--- src/rtl/sid_bus_arbiter.sv ---
// SID register bus arbiter: one access slot per phi2 cycle, external 6502 bus
// first, host port gets every slot the external bus leaves idle.
module sid_bus_arbiter #(
   parameter int SETTLE_CLKS  = 6,
   parameter int STARVE_LIMIT = 255,
   parameter int NUM_CS       = 4,
   localparam int SEL_W       = (NUM_CS > 1) ? $clog2(NUM_CS) : 1,
   localparam int CNT_W       = $clog2(SETTLE_CLKS + 1)
) (
   input  logic              clk,
   input  logic              rst,
   input  logic              phi2,
   input  logic [NUM_CS-1:0] ext_cs,
   input  logic              ext_we,
   input  logic [4:0]        ext_addr,
   input  logic [7:0]        ext_data,
   input  logic              host_valid,
   output logic              host_ready,
   input  logic [SEL_W-1:0]  host_sel,
   input  logic              host_we,
   input  logic [4:0]        host_addr,
   input  logic [7:0]        host_data,
   output logic [7:0]        host_rdata,
   output logic              host_rvalid,
   output logic              host_starved,
   output logic [NUM_CS-1:0] sid_cs,
   output logic              sid_we,
   output logic [4:0]        sid_addr,
   output logic [7:0]        sid_data,
   input  logic [7:0]        sid_rdata
);

   typedef enum logic [1:0] {WAIT_RISE, SETTLE, GRANT} state_t;
   typedef enum logic [1:0] {OWN_NONE, OWN_EXT, OWN_HOST} owner_t;

   localparam logic [CNT_W-1:0] SETTLE_LAST = CNT_W'(SETTLE_CLKS - 1);
   localparam logic [7:0]       STARVE_MAX  = 8'(STARVE_LIMIT);

   state_t              state_q, state_d;
   owner_t              owner_q, owner_d;
   logic                phi2_q;
   logic [CNT_W-1:0]    settle_q, settle_d;
   logic [7:0]          starve_q, starve_d;
   logic [NUM_CS-1:0]   sid_cs_q, sid_cs_d;
   logic                sid_we_q, sid_we_d;
   logic [4:0]          sid_addr_q, sid_addr_d;
   logic [7:0]          sid_data_q, sid_data_d;
   logic                host_ready_q, host_ready_d;
   logic                host_rvalid_q, host_rvalid_d;
   logic [7:0]          host_rdata_q, host_rdata_d;
   logic                host_starved_q, host_starved_d;
   logic                rise, fall;

   assign rise = phi2 & ~phi2_q;
   assign fall = ~phi2 & phi2_q;

   always_comb begin
      state_d       = state_q;
      owner_d       = owner_q;
      settle_d      = settle_q;
      starve_d      = starve_q;
      sid_cs_d      = sid_cs_q;
      sid_we_d      = sid_we_q;
      sid_addr_d    = sid_addr_q;
      sid_data_d    = sid_data_q;
      host_ready_d  = 1'b0;
      host_rvalid_d = 1'b0;
      host_rdata_d  = host_rdata_q;
      case (state_q)
         WAIT_RISE: begin
            if (rise) begin
               state_d  = SETTLE;
               settle_d = '0;
            end
         end
         SETTLE: begin
            // a short phi2 high phase gives up the slot entirely
            if (fall) begin
               state_d = WAIT_RISE;
            end else if (settle_q == SETTLE_LAST) begin
               state_d = GRANT;
               if (ext_cs != '0) begin
                  owner_d    = OWN_EXT;
                  sid_cs_d   = ext_cs;
                  sid_we_d   = ext_we;
                  sid_addr_d = ext_addr;
                  sid_data_d = ext_data;
                  if (host_valid)
                     starve_d = (starve_q == STARVE_MAX) ? starve_q : starve_q + 8'd1;
                  else
                     starve_d = '0;
               end else if (host_valid) begin
                  owner_d    = OWN_HOST;
                  sid_cs_d   = NUM_CS'(1) << host_sel;
                  sid_we_d   = host_we;
                  sid_addr_d = host_addr;
                  sid_data_d = host_data;
                  starve_d   = '0;
               end else begin
                  owner_d  = OWN_NONE;
                  starve_d = '0;
               end
            end else begin
               settle_d = settle_q + CNT_W'(1);
            end
         end
         GRANT: begin
            // sid_api commits on the fall; release the bus one clk later
            if (fall) begin
               state_d    = WAIT_RISE;
               owner_d    = OWN_NONE;
               sid_cs_d   = '0;
               sid_we_d   = 1'b0;
               sid_addr_d = '0;
               sid_data_d = '0;
               if (owner_q == OWN_HOST) begin
                  host_ready_d = 1'b1;
                  if (!sid_we_q) begin
                     host_rvalid_d = 1'b1;
                     host_rdata_d  = sid_rdata;
                  end
               end
            end
         end
         default: state_d = WAIT_RISE;
      endcase
      host_starved_d = (starve_d == STARVE_MAX);
   end

   always_ff @(posedge clk or posedge rst) begin
      if (rst) begin
         state_q        <= WAIT_RISE;
         owner_q        <= OWN_NONE;
         phi2_q         <= 1'b0;
         settle_q       <= '0;
         starve_q       <= '0;
         sid_cs_q       <= '0;
         sid_we_q       <= 1'b0;
         sid_addr_q     <= '0;
         sid_data_q     <= '0;
         host_ready_q   <= 1'b0;
         host_rvalid_q  <= 1'b0;
         host_rdata_q   <= '0;
         host_starved_q <= 1'b0;
      end else begin
         state_q        <= state_d;
         owner_q        <= owner_d;
         phi2_q         <= phi2;
         settle_q       <= settle_d;
         starve_q       <= starve_d;
         sid_cs_q       <= sid_cs_d;
         sid_we_q       <= sid_we_d;
         sid_addr_q     <= sid_addr_d;
         sid_data_q     <= sid_data_d;
         host_ready_q   <= host_ready_d;
         host_rvalid_q  <= host_rvalid_d;
         host_rdata_q   <= host_rdata_d;
         host_starved_q <= host_starved_d;
      end
   end

   assign sid_cs       = sid_cs_q;
   assign sid_we       = sid_we_q;
   assign sid_addr     = sid_addr_q;
   assign sid_data     = sid_data_q;
   assign host_ready   = host_ready_q;
   assign host_rvalid  = host_rvalid_q;
   assign host_rdata   = host_rdata_q;
   assign host_starved = host_starved_q;

endmodule

--- config.mk ---
export PLATFORM = asap7
export DESIGN_NAME = sid_bus_arbiter
export DESIGN_NICKNAME = d
export VERILOG_FILES = /design/src/rtl/sid_bus_arbiter.sv
export SDC_FILE = /design/constraint.sdc
export NUM_CORES = 1
export LEC_CHECK = 0
export BUFFER_PORTS_ARGS = -buffer_cell BUFx4_ASAP7_75t_R
export CAP_MARGIN = 20
export CELL_PAD_IN_SITES_DETAIL_PLACEMENT = 1
export CELL_PAD_IN_SITES_GLOBAL_PLACEMENT = 1
export CORE_MARGIN = 2.5
export CORE_UTILIZATION = 45
export CORNER = WC
export CTS_BUF_LIST = BUFx4_ASAP7_75t_R
export CTS_CLUSTER_DIAMETER = 50
export DETAILED_ROUTE_END_ITERATION = 10
export GPL_TIMING_DRIVEN = 0
export HOLD_SLACK_MARGIN = 5.0
export PLACE_DENSITY = 0.9
export SYNTH_ARGS = -nofsm -noshare
export SYNTH_HDL_FRONTEND = slang
export SYNTH_SLANG_ARGS = --single-unit
--- constraint.sdc ---
# times in ps, capacitances in fF
create_clock -name clk -period 670 [get_ports clk]
set_clock_uncertainty 10 [all_clocks]
set_input_delay 0 -clock clk [delete_from_list [all_inputs] [get_ports clk]]
set_output_delay 0 -clock clk [all_outputs]
set_load 3 [all_outputs]
# ---- Yosys cells after proc, flatten, opt, wreduce, memory -nomap -nowiden
# Cells that the tools add are included.
dict set report totals {
  reg_bits 45
  latch_bits 0
  ram_bits 0
  mem_bits_ro 0
  inputBits 46
  output_inout_bits 29
  elab_cells 94
  mem_count 0
}
dict set report op_classes {
  n_addsub 2
  multipliers 0
  div 0
  order_cmp 0
  eq_ne 13
  shifts 1
  mux 51
  bitwise 5
  n_reduce_logical 9
}
# operator n
set op_table {}
lappend op_table {{$mux 8} 11}
lappend op_table {{$mux 5} 5}
lappend op_table {{$mux 4} 5}
lappend op_table {{$eq 8x8->1 const B} 2}
lappend op_table {{$mux 2} 8}
lappend op_table {{$pmux 8 s2} 1}
lappend op_table {{$mux 1} 12}
lappend op_table {{$reduce_and 4->1} 3}
lappend op_table {{$ne 2x2->1 const B} 5}
lappend op_table {{$pmux 5 s2} 1}
lappend op_table {{$mux 3} 3}
lappend op_table {{$add 8x1->8 const B} 1}
lappend op_table {{$pmux 4 s2} 1}
lappend op_table {{$ne 3x3->1 const B} 2}
lappend op_table {{$pmux 2 s3} 1}
lappend op_table {{$pmux 3 s2} 1}
lappend op_table {{$reduce_and 5->1} 1}
lappend op_table {{$eq 2x2->1 const B} 2}
lappend op_table {{$pmux 2 s2} 1}
lappend op_table {{$reduce_bool 2->1} 2}
lappend op_table {{$reduce_bool 4->1} 1}
lappend op_table {{$shl 1x2->4 const A} 1}
lappend op_table {{$add 3x1->3 const B} 1}
lappend op_table {{$eq 3x3->1 const B} 1}
lappend op_table {{other kinds (6)} 9}

# ---- Longest topological paths before layout
# Gate-level depths: netlist (run 1).
dict set report logic_depth {
  depth_word 8
  depth_mapped 8
  mapped_depth_nobuf 7
}

# ---- Least setup slack after synthesis (run 1)
# No wires, ideal clock.
dict set report synth_timing {
  path_type {register to register}
  from {register state_q[0]}
  to {register host_starved_q (netlist: host_starved)}
  setup_time_ps 35.0
  arrival_ps 423.3
  t_required_ps 625.0
  path_slack_ps 201.7
  stages_incl_launch_ff 9
  path_buffers 2
  period_less_slack_ps 468.3
  cell_sequence {DFFASRHQNx1 > INVx1 > AND3x1 > BUFx6f > AND2x2 > OA211x2 > BUFx4f > AND5x1 > AND3x2}
}
dict set report synth_between {
  elab_chain_len 3
}
# element line
set synth_lines {}
lappend synth_lines {{from (decl)} 39} ;# state_t state_q, state_d;
lappend synth_lines {{from (signal assigned)} 146} ;# state_q <= state_d;
lappend synth_lines {{$eq 2x1->1} 69} ;# case (state_q)
lappend synth_lines {{$mux 8} 69}
lappend synth_lines {{via starve_d[0]} 43} ;# logic [7:0] starve_q, starve_d;
lappend synth_lines {{$eq 8x8->1} 127} ;# host_starved_d = (starve_d == STARVE_MAX);
lappend synth_lines {{via host_starved_d} 51} ;# logic host_starved_q, host_starved_d;
lappend synth_lines {{to (signal assigned)} 158} ;# host_starved_q <= host_starved_d;
lappend synth_lines {{to (decl)} 51}
# The timed path passes the listed nets, and every way through them passes these cells.
# A chain may end at the register's enable or synchronous reset.

# ---- Worst setup path after layout (run 1)
dict set report layout_timing {
  from {register settle_q[0]}
  to {register host_starved_q (netlist: host_starved)}
}
dict set report layout_between {
  elab_chain_len 5
}
# element line
set layout_lines {}
lappend layout_lines {{from (decl)} 42} ;# logic [CNT_W-1:0] settle_q, settle_d;
lappend layout_lines {{from (signal assigned)} 149} ;# settle_q <= settle_d;
lappend layout_lines {{$eq 3x3->1} 80} ;# end else if (settle_q == SETTLE_LAST) begin
lappend layout_lines {{$mux 8} 80}
lappend layout_lines {{$mux 8} 78} ;# if (fall) begin
lappend layout_lines {{$mux 8} 69}
lappend layout_lines {{via starve_d[0]} 43}
lappend layout_lines {{$eq 8x8->1} 127}
lappend layout_lines {{via host_starved_d} 51}
# The timed path passes the listed nets, and every way through them passes these cells.

==> impl_metrics.csv, run 1 <==
group,metric,value,unit
synthesis,ys_types,33,
grt,grt_pass1_wl,1710,um
timing,drv_slew,0,
outcome,status,"finished, final reports clean",
placed_design,gp_congestion,0.541,
cells_and_area,fin_cells,498,
route,vias,3081,
timing,post-route-min-period,510,ps
synthesis,yosysMostFrequentCell,"INVx1",
clock_network,clock_sinks,45,
synthesis,yosysTopAreaCell,"DFFASRHQNx1",
route,wl,1110,um
clock_network,clk_pin_slew,38,ps
die,ios,75,
hold_path,min_path_type,"in -> reg",
clock_network,postCtsSetupRepairBufs,0,
timing,hold_viol,0,
critical_path,slowest_delay,119,ps
synthesis,synth_ff_type,"DFFASRHQNx1",
critical_path,slowest_stage,"DFFASRHQNx1",
route,wl_per_cell,2.22,um
route,drt_first_pass_iters,4,
clock_network,numCtsBuffers,5,
die,die_w,13.8,um
synthesis,ys_warn_count,1,
critical_path,cp-end-kind,"register",
power,power.total,191,uW
critical_path,r2r-start,"settle_q[0]",
critical_path,rrSetupSlack,160,ps
cells_and_area,fillers,600,
timing,fin_crit_sh,76.1,%
cells_and_area,area_growth,46.0,%
cells_and_area,final_nets,483,
synthesis,ys_ff_latch,45,
timing,finalSetupViolCount,0,
grt,grt_max_degree,22,
route,drc,0,
synthesis,synthTopCellsByArea,"DFFASRHQNx1, AO21x1, AND3x1",
timing,fmax,1960,MHz
power,power_density,3730,nW/um^2
placed_design,dp_cells,441,
hold_path,hold_path_end,"host_rdata[6]",
route,drtIter0Drc,39,
power,power_leakage,613,nW
route,viasPerCell,6.19,
timing,grt_setup_unrepaired,"false",
clock_network,cts_root_buf,"BUFx4",
placed_design,io_buffers,74,
die,start_util,47.8,%
grt,grt_pass1_vias,3175,
critical_path,critPathRequiredTime,715,ps
clock_network,cts_tree,"built",
hold_path,hold_depth,4,
cells_and_area,antenna_cells,0,
clock_network,clock_latency,82,ps
timing,worst_pin_slew,114,ps
synthesis,synth_cells,259,
die,rows,31,
timing,finalSetupTns,0,ps
synthesis,synth_top_area_share,48.7,%
clock_network,h-tree-depth,2,
placed_design,dp_hpwl,781,um
critical_path,r2r_end,"host_starved",
critical_path,path_cells,"INVx1, AND3x1, AND2x2, OA211x2, BUFx4f, AND5x1, AND3x2",
critical_path,start_kind,"register",
critical_path,reg2reg_depth,7,
critical_path,path_class,"reg -> reg",
critical_path,worstPathArrival,555,ps
synthesis,async_reset_ff_share,100,%
synthesis,yosysSeqAreaShare,48.7,%
timing,max_slew_margin,64.3,%
die,dieArea,191,um^2
route,ant_nets,0,
power,irDropWorstVdd,0.00120,V
synthesis,synthTopCellsByCount,"INVx1, AO21x1, DFFASRHQNx1",
timing,hold-worst-slack,8.88,ps
grt,gr-total-overflow,0,
synthesis,netlist_area,35.0,um^2
die,core-area,73.2,um^2
synthesis,syn_area_per_cell,0.135,um^2
cells_and_area,drive_above_1_share,44.7,%
die,die_h,13.8,um
critical_path,crit_path_max_fanout,7,
clock_network,cts_buffer_depth,2,
hold_path,worstHoldStart,"sid_rdata[6]",
grt,grt_usage,6.95,%
job,drv_cap,0,
==> state kept, by name, summed over array words and instances (netlist names) <==
name and cells:
sid_cs 4, host_ready 1, host_starved 1, phi2_q 1, sid_addr 5, sid_data 8, host_rdata 8, owner_q 2
starve_q 8, sid_we 1, state_q 2, host_rvalid 1, settle_q 3
==> cell usage in the layout, fill, tap and decap left out <==
cell type / count
BUFx4: 79
BUFx2: 59
INVx1: 46
AO21x1: 45
DFFASRHQNx1: 45
TIEHIx1: 45
AND3x1: 24
AND2x2: 20
OA21x2: 10
NAND2x1: 6
NOR2x1: 5
OR2x2: 5
OA211x2: 5
OR4x1: 4
AO32x1: 3
BUFx3: 3
OR3x1: 3
OR5x1: 3
OR4x2: 3
AND4x1: 2
BUFx4f: 2
AOI22x1: 2
AOI21x1: 2
INVx2: 2
BUFx12f: 2
BUFx6f: 1
OR3x2: 1
OAI22x1: 1
XNOR2x2: 1
NOR3x1: 1
AOI211x1: 1
NAND3x1: 1
XOR2x2: 1
OAI21x1: 1
AND5x1: 1
AND3x2: 1
==> routing by layer <==
| layer | wire [um] | GRT usage, % |
|---|---|---|
| M7 | 0 | 0 |
| M6 | 0 | 0 |
| M5 | 66 | 2.91 |
| M4 | 132 | 3.62 |
| M3 | 561 | 15.0 |
| M2 | 347 | 12.2 |
==> kinds of logic (layout without fill, tap and decap cells) <==
| family | count (synthesis) | in the layout | share of synthesized area, % |
|---|---|---|---|
| other cells | 1 | 45 | 0.125 |
| xor+xnor | 2 | 2 | 0.916 |
| flops | 45 | 45 | 48.7 |
| compound gates | 70 | 70 | 19.6 |
| buf+inv | 61 | 194 | 9.37 |
| simple gates | 80 | 80 | 21.3 |
==> worst max-delay path, delay by kind of cell, from the launching register on <==
kind                   cells  cell delay (ps)
AO/OA/AOI/OAI              1               46
buffers and inverters      2               64
flip-flops                 1              119
AND/OR/NAND/NOR            4              242
==> through the flow <==
step                      setup slack [ps]  utilization, %  cell area (um^2)
after floorplan                        202               -              36.9
after global placement                 178            63.2              46.3
after detailed placement               173            64.0              46.8
after CTS                              168            69.8              51.1
after global routing                   155            69.8              51.1
final                                  160            69.8              51.1
==> where the power goes <==
group | total, mW | internal, mW | switching [mW]
Sequential | 0.0795 | 0.0673 | 0.0121
Clock | 0.0298 | 0.0109 | 0.0188
Combinational | 0.0814 | 0.0424 | 0.0386
==> layout make-up <==
type | instances | area, um^2 | area share (%)
buffer | 14 | 1.22 | 2.40
clock buffer | 5 | 0.510 | 0.998
timing repair buffer | 127 | 11.8 | 23.1
multi-input combinational | 152 | 14.6 | 28.6
tap | 62 | 1.81 | 3.54
tie | 45 | 1.97 | 3.85
inverter | 47 | 2.07 | 4.05
sequential | 45 | 17.1 | 33.4
clock inverter | 1 | 0.0583 | 0.114
==> worst max path at each step <==
stage | startpoint | endpoint | slack [ps] | cells after the start
2_1_floorplan | state_q[0] | host_starved | 202 | 8
3_3_place_gp | settle_q[0] | host_starved | 178 | 7
3_5_place_dp | settle_q[0] | host_starved | 173 | 7
4_1_cts | settle_q[0] | host_starved | 168 | 7
5_1_grt | settle_q[0] | host_starved | 155 | 7
6_report | settle_q[0] | host_starved | 160 | 7
==> repair_timing <==
item,in CTS,in global routing
resized for setup,0,0
hold buffers,51,0
hold endpoints to repair,55,0
(Power assumes the default switching activity.)
==> run 2, diff against run 1 <==
--- a/config.mk
+++ b/config.mk
@@ -5,19 +5,20 @@
 export SDC_FILE = /design/constraint.sdc
 export NUM_CORES = 1
 export LEC_CHECK = 0
+export ABC_AREA = 1
 export BUFFER_PORTS_ARGS = -buffer_cell BUFx4_ASAP7_75t_R
 export CAP_MARGIN = 20
 export CELL_PAD_IN_SITES_DETAIL_PLACEMENT = 1
 export CELL_PAD_IN_SITES_GLOBAL_PLACEMENT = 1
 export CORE_MARGIN = 2.5
-export CORE_UTILIZATION = 45
+export CORE_UTILIZATION = 43
 export CORNER = WC
 export CTS_BUF_LIST = BUFx4_ASAP7_75t_R
 export CTS_CLUSTER_DIAMETER = 50
 export DETAILED_ROUTE_END_ITERATION = 10
 export GPL_TIMING_DRIVEN = 0
 export HOLD_SLACK_MARGIN = 5.0
-export PLACE_DENSITY = 0.9
+export PLACE_DENSITY = 0.86
 export SYNTH_ARGS = -nofsm -noshare
 export SYNTH_HDL_FRONTEND = slang
 export SYNTH_SLANG_ARGS = --single-unit
==> constraint.sdc (replaced) <==
# times in ps, capacitances in fF
create_clock -name clk -period 520 [get_ports clk]
set_clock_uncertainty 10 [all_clocks]
set_input_delay 0 -clock clk [delete_from_list [all_inputs] [get_ports clk]]
set_output_delay 0 -clock clk [all_outputs]
set_load 3 [all_outputs]
==> run 2 against run 1 <==
  * Utilization down 1.0 points
  * Non-clock buffer count rose by 40
  * Via count rose by 10%
  * Global-route usage up 0.95 points
==> impl_metrics.csv, run 2 <==
group,metric,value,unit
power,power.total,373,uW
cells_and_area,drive_above_1_share,43.7,%
cells_and_area,fillers,682,
timing,post-route-min-period,485,ps
die,die_h,14.2,um
synthesis,yosysMostFrequentCell,"INVx1",
synthesis,yosysSeqAreaShare,46.7,%
timing,fin_crit_sh,93.2,%
cells_and_area,final_common_cell,"BUFx2",
cells_and_area,area_growth,53.9,%
timing,setup_ws,35.2,ps
cells_and_area,antenna_cells,0,
synthesis,async_reset_ff_share,100,%
die,rows,33,
synthesis,synth_top_area_share,46.7,%
placed_design,dp_cells,454,
die,dieArea,202,um^2
power,power_density,6630,nW/um^2
power,power_leakage,614,nW
synthesis,netlist_area,36.6,um^2
route,wl_per_cell,2.29,um
critical_path,worstPathArrival,536,ps
placed_design,pre_cts_slack,77.5,ps
hold_path,min_path_type,"in -> reg",
synthesis,ys_warn_count,1,
critical_path,critPathRequiredTime,571,ps
clock_network,h-tree-depth,2,
route,drt_first_pass_iters,2,
die,start_util,44.7,%
grt,gr-total-overflow,0,
critical_path,crit_path_max_fanout,10,
clock_network,cts_tree,"built",
synthesis,synth_ff_type,"DFFASRHQNx1",
die,die_w,14.2,um
grt,grt_pass1_vias,3484,
timing,finalSetupTns,0,ps
clock_network,numCtsBuffers,5,
timing,hold_viol,0,
placed_design,dp_hpwl,744,um
clock_network,cts_root_buf,"BUFx4",
clock_network,clock_sinks,45,
job,drv_cap,0,
outcome,status,"finished, final reports clean",
critical_path,cp-end-kind,"register",
cells_and_area,mostFrequentLayoutCells,"BUFx2, BUFx4, INVx1",
placed_design,gp_congestion,0.513,
timing,fmax,2060,MHz
route,ant_nets,0,
power,irDropWorstVdd,0.00238,V
placed_design,io_buffers,74,
synthesis,ys_types,27,
synthesis,synthTopCellsByArea,"DFFASRHQNx1, NOR2x1, AO21x1",
timing,drv_slew,0,
placed_design,place_area,48.4,um^2
cells_and_area,area.sequential,17.1,um^2
cells_and_area,final_nets,539,
route,drtIter0Drc,60,
timing,max_slew_margin,66.9,%
cells_and_area,fin_area,56.3,um^2
clock_network,clk_pin_slew,45,ps
grt,grt_usage,7.91,%
critical_path,r2r-start,"state_q[0]",
timing,grt_setup_unrepaired,"false",
route,vias,3404,
route,viasPerCell,6.08,
critical_path,start_kind,"register",
die,core-area,81.8,um^2
synthesis,synthTopCellsByCount,"INVx1, DFFASRHQNx1, NOR2x1",
synthesis,ys_ff_latch,45,
route,drc,0,
clock_network,cts_buffer_depth,2,
critical_path,path_class,"reg -> reg",
synthesis,yosysTopAreaCell,"DFFASRHQNx1",
grt,grt_max_degree,19,
synthesis,syn_area_per_cell,0.136,um^2
grt,grt_pass1_wl,1960,um
timing,worst_pin_slew,106,ps
timing,finalSetupViolCount,0,
hold_path,worstHoldStart,"sid_rdata[5]",
route,wl,1290,um
die,ios,75,
cells_and_area,fin_cells,560,
critical_path,critPathLaunch,"state_q[0]",
cells_and_area,multi_input_area,16.3,um^2
clock_network,clock_latency,84,ps
synthesis,synth_cells,268,
[run 2: layout make-up]
cell class | instances | area share, %
Clock buffer | 5 | 0.907
Multi-Input combinational cell | 161 | 28.9
Buffer | 7 | 1.40
Timing Repair Buffer | 174 | 26.8
Inverter | 54 | 4.33
Clock inverter | 3 | 0.466
Tie cell | 45 | 3.50
Tap cell | 66 | 3.42
Sequential cell | 45 | 30.3
[run 2: layer usage]
metal / up-vias / track usage (%) / wire length [um]
M7: - / 0 / 1
M3: 247 / 17.1 / 652
M5: 2 / 3.77 / 93
M2: 1828 / 15.2 / 420
M6: 2 / 0 / 0
M1: 1258 / - / -
M4: 67 / 2.23 / 117
[run 2: timing repair]
item / CTS / global route
resized for setup: 0 / 0
setup buffers: 0 / 0
endpoints found under the hold margin: 47 / 1
hold buffers: 97 / 1
[run 2: stage by stage]
| stage | hold slack, ps | util [%] |
|---|---|---|
| 2_1_floorplan | -28.9 | - |
| 5_1_grt | 9.29 | 68.8 |
| 3_3_place_gp | 12.6 | 58.6 |
| 4_1_cts | 5.20 | 68.7 |
| 3_5_place_dp | 13.0 | 59.1 |
| 6_report | 12.3 | 68.8 |
[run 2: critical path, stage by stage (launching register included)]
cell and delay [ps]:
DFFASRHQNx1 120, INVx2 28, NOR2x1 41, INVx1 38, AND2x2 46, BUFx2 50, AO22x1 43, BUFx2 29
AO21x1 27, BUFx2 27
[run 2: worst paths after layout]
kind,end,slack (ps),cells after the start
hold reg to reg,host_rdata[5],95,2
min in group asynchronous,host_rdata[6],27,6
max in group asynchronous,sid_data[4],401,7
setup reg to reg,sid_data[4],35,9
setup / recovery,sid_data[4],35,9
hold / removal,host_rdata[5],12,5
[run 2: power breakdown]
| part | internal, mW | switching [mW] | total [mW] |
|---|---|---|---|
| Sequential | 0.108 | 0.0236 | 0.131 |
| Combinational | 0.0997 | 0.0968 | 0.197 |
| Clock | 0.0161 | 0.0290 | 0.0451 |
[run 2: logic make-up after synthesis]
logic type / share of synthesized area, %
AO/OA/AOI/OAI: 20.4
buffers and inverters: 8.77
flip-flops: 46.7
other: 0.120
AND/OR/NAND/NOR: 24.1
==> run 3, diff against run 2 <==
--- a/config.mk
+++ b/config.mk
@@ -13,7 +13,7 @@
 export CORE_MARGIN = 2.5
 export CORE_UTILIZATION = 43
 export CORNER = WC
-export CTS_BUF_LIST = BUFx4_ASAP7_75t_R
+export CTS_BUF_LIST = BUFx8_ASAP7_75t_R
 export CTS_CLUSTER_DIAMETER = 50
 export DETAILED_ROUTE_END_ITERATION = 10
 export GPL_TIMING_DRIVEN = 0
==> run 3 against run 2 <==
  * Die area is the same
  * Non-clock buffer count shrank 47
  * Routed wire length shrank 7.2%
  * Cell count shrank 8.4%
  * Register-to-register slack improved by 31 ps
  * Setup slack improved by 31 ps
  * Sequential power hardly changed
  * Critical path type unchanged
  * Largest cell class unchanged
==> impl_metrics.csv, run 3 (synthesized netlist as in run 2, its figures left out) <==
group,metric,value,unit
route,drc,0,
critical_path,r2r-start,"state_q[0]",
grt,grt_pass1_wl,1790,um
critical_path,start_kind,"register",
grt,grt_usage,7.20,%
clock_network,clock_sinks,45,
route,drt_first_pass_iters,4,
timing,worst_pin_slew,117,ps
placed_design,dp_hpwl,744,um
timing,post-route-min-period,454,ps
timing,fin_crit_sh,87.3,%
cells_and_area,final_common_cell,"BUFx4",
route,viasPerCell,6.20,
route,wl_per_cell,2.32,um
timing,finalSetupViolCount,0,
grt,grt_pass1_vias,3217,
cells_and_area,drive_above_1_share,37.8,%
critical_path,path_cells,"INVx2, NOR2x1, INVx1, AND2x2, BUFx2, AO22x1, BUFx2, AO21x1",
placed_design,pre_cts_slack,77.5,ps
power,switching_share,39.8,%
die,dieArea,202,um^2
critical_path,cp-end-kind,"register",
timing,drv_slew,0,
clock_network,cts_resized,0,
critical_path,path_class,"reg -> reg",
clock_network,clk_pin_slew,28,ps
grt,grt_max_degree,19,
grt,gr-total-overflow,0,
clock_network,cts_buffer_depth,2,
cells_and_area,fillers,652,
clock_network,cts_tree,"built",
die,core-area,81.8,um^2
critical_path,rrSetupSlack,66,ps
timing,grt_setup_unrepaired,"false",
clock_network,postCtsSetupRepairBufs,0,
placed_design,io_buffers,74,
power,share_comb_of_total_power,47.9,%
outcome,status,"finished, final reports clean",
cells_and_area,antenna_cells,0,
power,irDropWorstVdd,0.00250,V
die,start_util,44.7,%
critical_path,cp.buffers_inverters,4,
cells_and_area,final_nets,492,
die,die_h,14.2,um
cells_and_area,area.sequential,17.1,um^2
cells_and_area,area_growth,45.5,%
critical_path,critical-path-top-delay-family,"buffers and inverters",
power,p_sw,146,uW
route,ant_nets,0,
die,die_w,14.2,um
route,vias,3181,
die,ios,75,
cells_and_area,multi_input_area,16.3,um^2
critical_path,slowest_delay,115,ps
power,internal_power,220,uW
route,drtIter0Drc,44,
hold_path,min_path_type,"in -> async",
power,power.total,366,uW
clock_network,h-tree-depth,2,
timing,setup_ws,66.1,ps
timing,max_slew_margin,63.6,%
placed_design,gp_congestion,0.513,
timing,hold_viol,0,
critical_path,critPathRequiredTime,553,ps
job,drv_cap,0,
critical_path,worstPathArrival,487,ps
power,power_frac_seq,36.0,%
clock_network,clock_latency,71,ps
clock_network,numCtsBuffers,5,
critical_path,reg2reg_depth,8,
critical_path,r2r_end,"sid_data[6]",
die,rows,33,
critical_path,crit_path_max_fanout,10,
route,wl,1190,um
cells_and_area,mostFrequentLayoutCells,"BUFx4, BUFx2, INVx1",
clock_network,cts_root_buf,"BUFx8",
power,power_density,6890,nW/um^2
power,clkPwrFrac,16.1,%
timing,fmax,2200,MHz
critical_path,crit_top_cell,"BUFx2",
critical_path,slowest_stage,"DFFASRHQNx1",
power,power_leakage,577,nW
timing,finalSetupTns,0,ps
-- run 3: metal layers --
| metal | routed length [um] | GRT usage (%) | vias up | share of wire (%) |
|---|---|---|---|---|
| M7 | 0 | 0 | - | 0 |
| M6 | 0 | 0 | 0 | 0 |
| M5 | 75 | 2.69 | 0 | 6.3 |
| M4 | 96 | 2.39 | 63 | 8.1 |
| M3 | 641 | 17.0 | 202 | 54 |
| M2 | 378 | 12.5 | 1752 | 32 |
| M1 | - | - | 1164 | - |
-- run 3: power groups by stage --
stage | Clock, mW | Combinational (mW) | Sequential [mW]
2_1_floorplan | 0 | 0.115 | 0.129
5_1_grt | 0.0613 | 0.184 | 0.134
3_3_place_gp | 0 | 0.160 | 0.131
6_report | 0.0589 | 0.175 | 0.132
4_1_cts | 0.0580 | 0.171 | 0.131
3_5_place_dp | 0 | 0.163 | 0.132
-- run 3: cell type report --
| class | instances | share of cell area, % |
|---|---|---|
| Sequential cell | 45 | 32.1 |
| Buffer | 7 | 1.48 |
| Timing Repair Buffer | 127 | 21.9 |
| Tie cell | 45 | 3.70 |
| Clock buffer | 5 | 1.64 |
| Clock inverter | 3 | 0.493 |
| Inverter | 54 | 4.58 |
| Tap cell | 66 | 3.62 |
| Multi-Input combinational cell | 161 | 30.5 |
-- run 3: worst register-to-register path: stages (launching register included) --
cell and delay, ps:
DFFASRHQNx1 115, INVx2 27, NOR2x1 39, INVx1 36, AND2x2 47, BUFx2 51, AO22x1 41, BUFx2 27
AO21x1 32
-- run 3: how the worst max path moves through the flow --
stage / start / to / slack [ps] / cells after the start
after global routing: state_q[0] / sid_addr[0] / 46 / 8
after global placement: state_q[1] / host_starved / 78 / 9
after detailed placement: state_q[1] / host_starved / 77 / 9
final: state_q[0] / sid_data[6] / 66 / 8
after floorplan: state_q[1] / sid_cs[0] / 105 / 8
after CTS: state_q[1] / host_starved / 74 / 9
-- run 3: repair_timing --
action | 4_1_cts | 5_1_grt
hold endpoints to repair | 43 | 0
endpoints found under the setup margin | 0 | 0
hold buffers | 51 | 0
-- run 3: per-stage QoR --
step | std cells | hold WS [ps] | area, um^2 | utilization, %
3_5_place_dp | 454 | 13.0 | 48.4 | 59.1
6_report | 513 | 6.69 | 53.2 | 65.1
3_3_place_gp | 452 | 12.6 | 48.0 | 58.6
4_1_cts | 513 | 5.52 | 53.2 | 65.1
2_1_floorplan | 312 | -28.9 | 38.5 | -
5_1_grt | 513 | 6.00 | 53.2 | 65.1
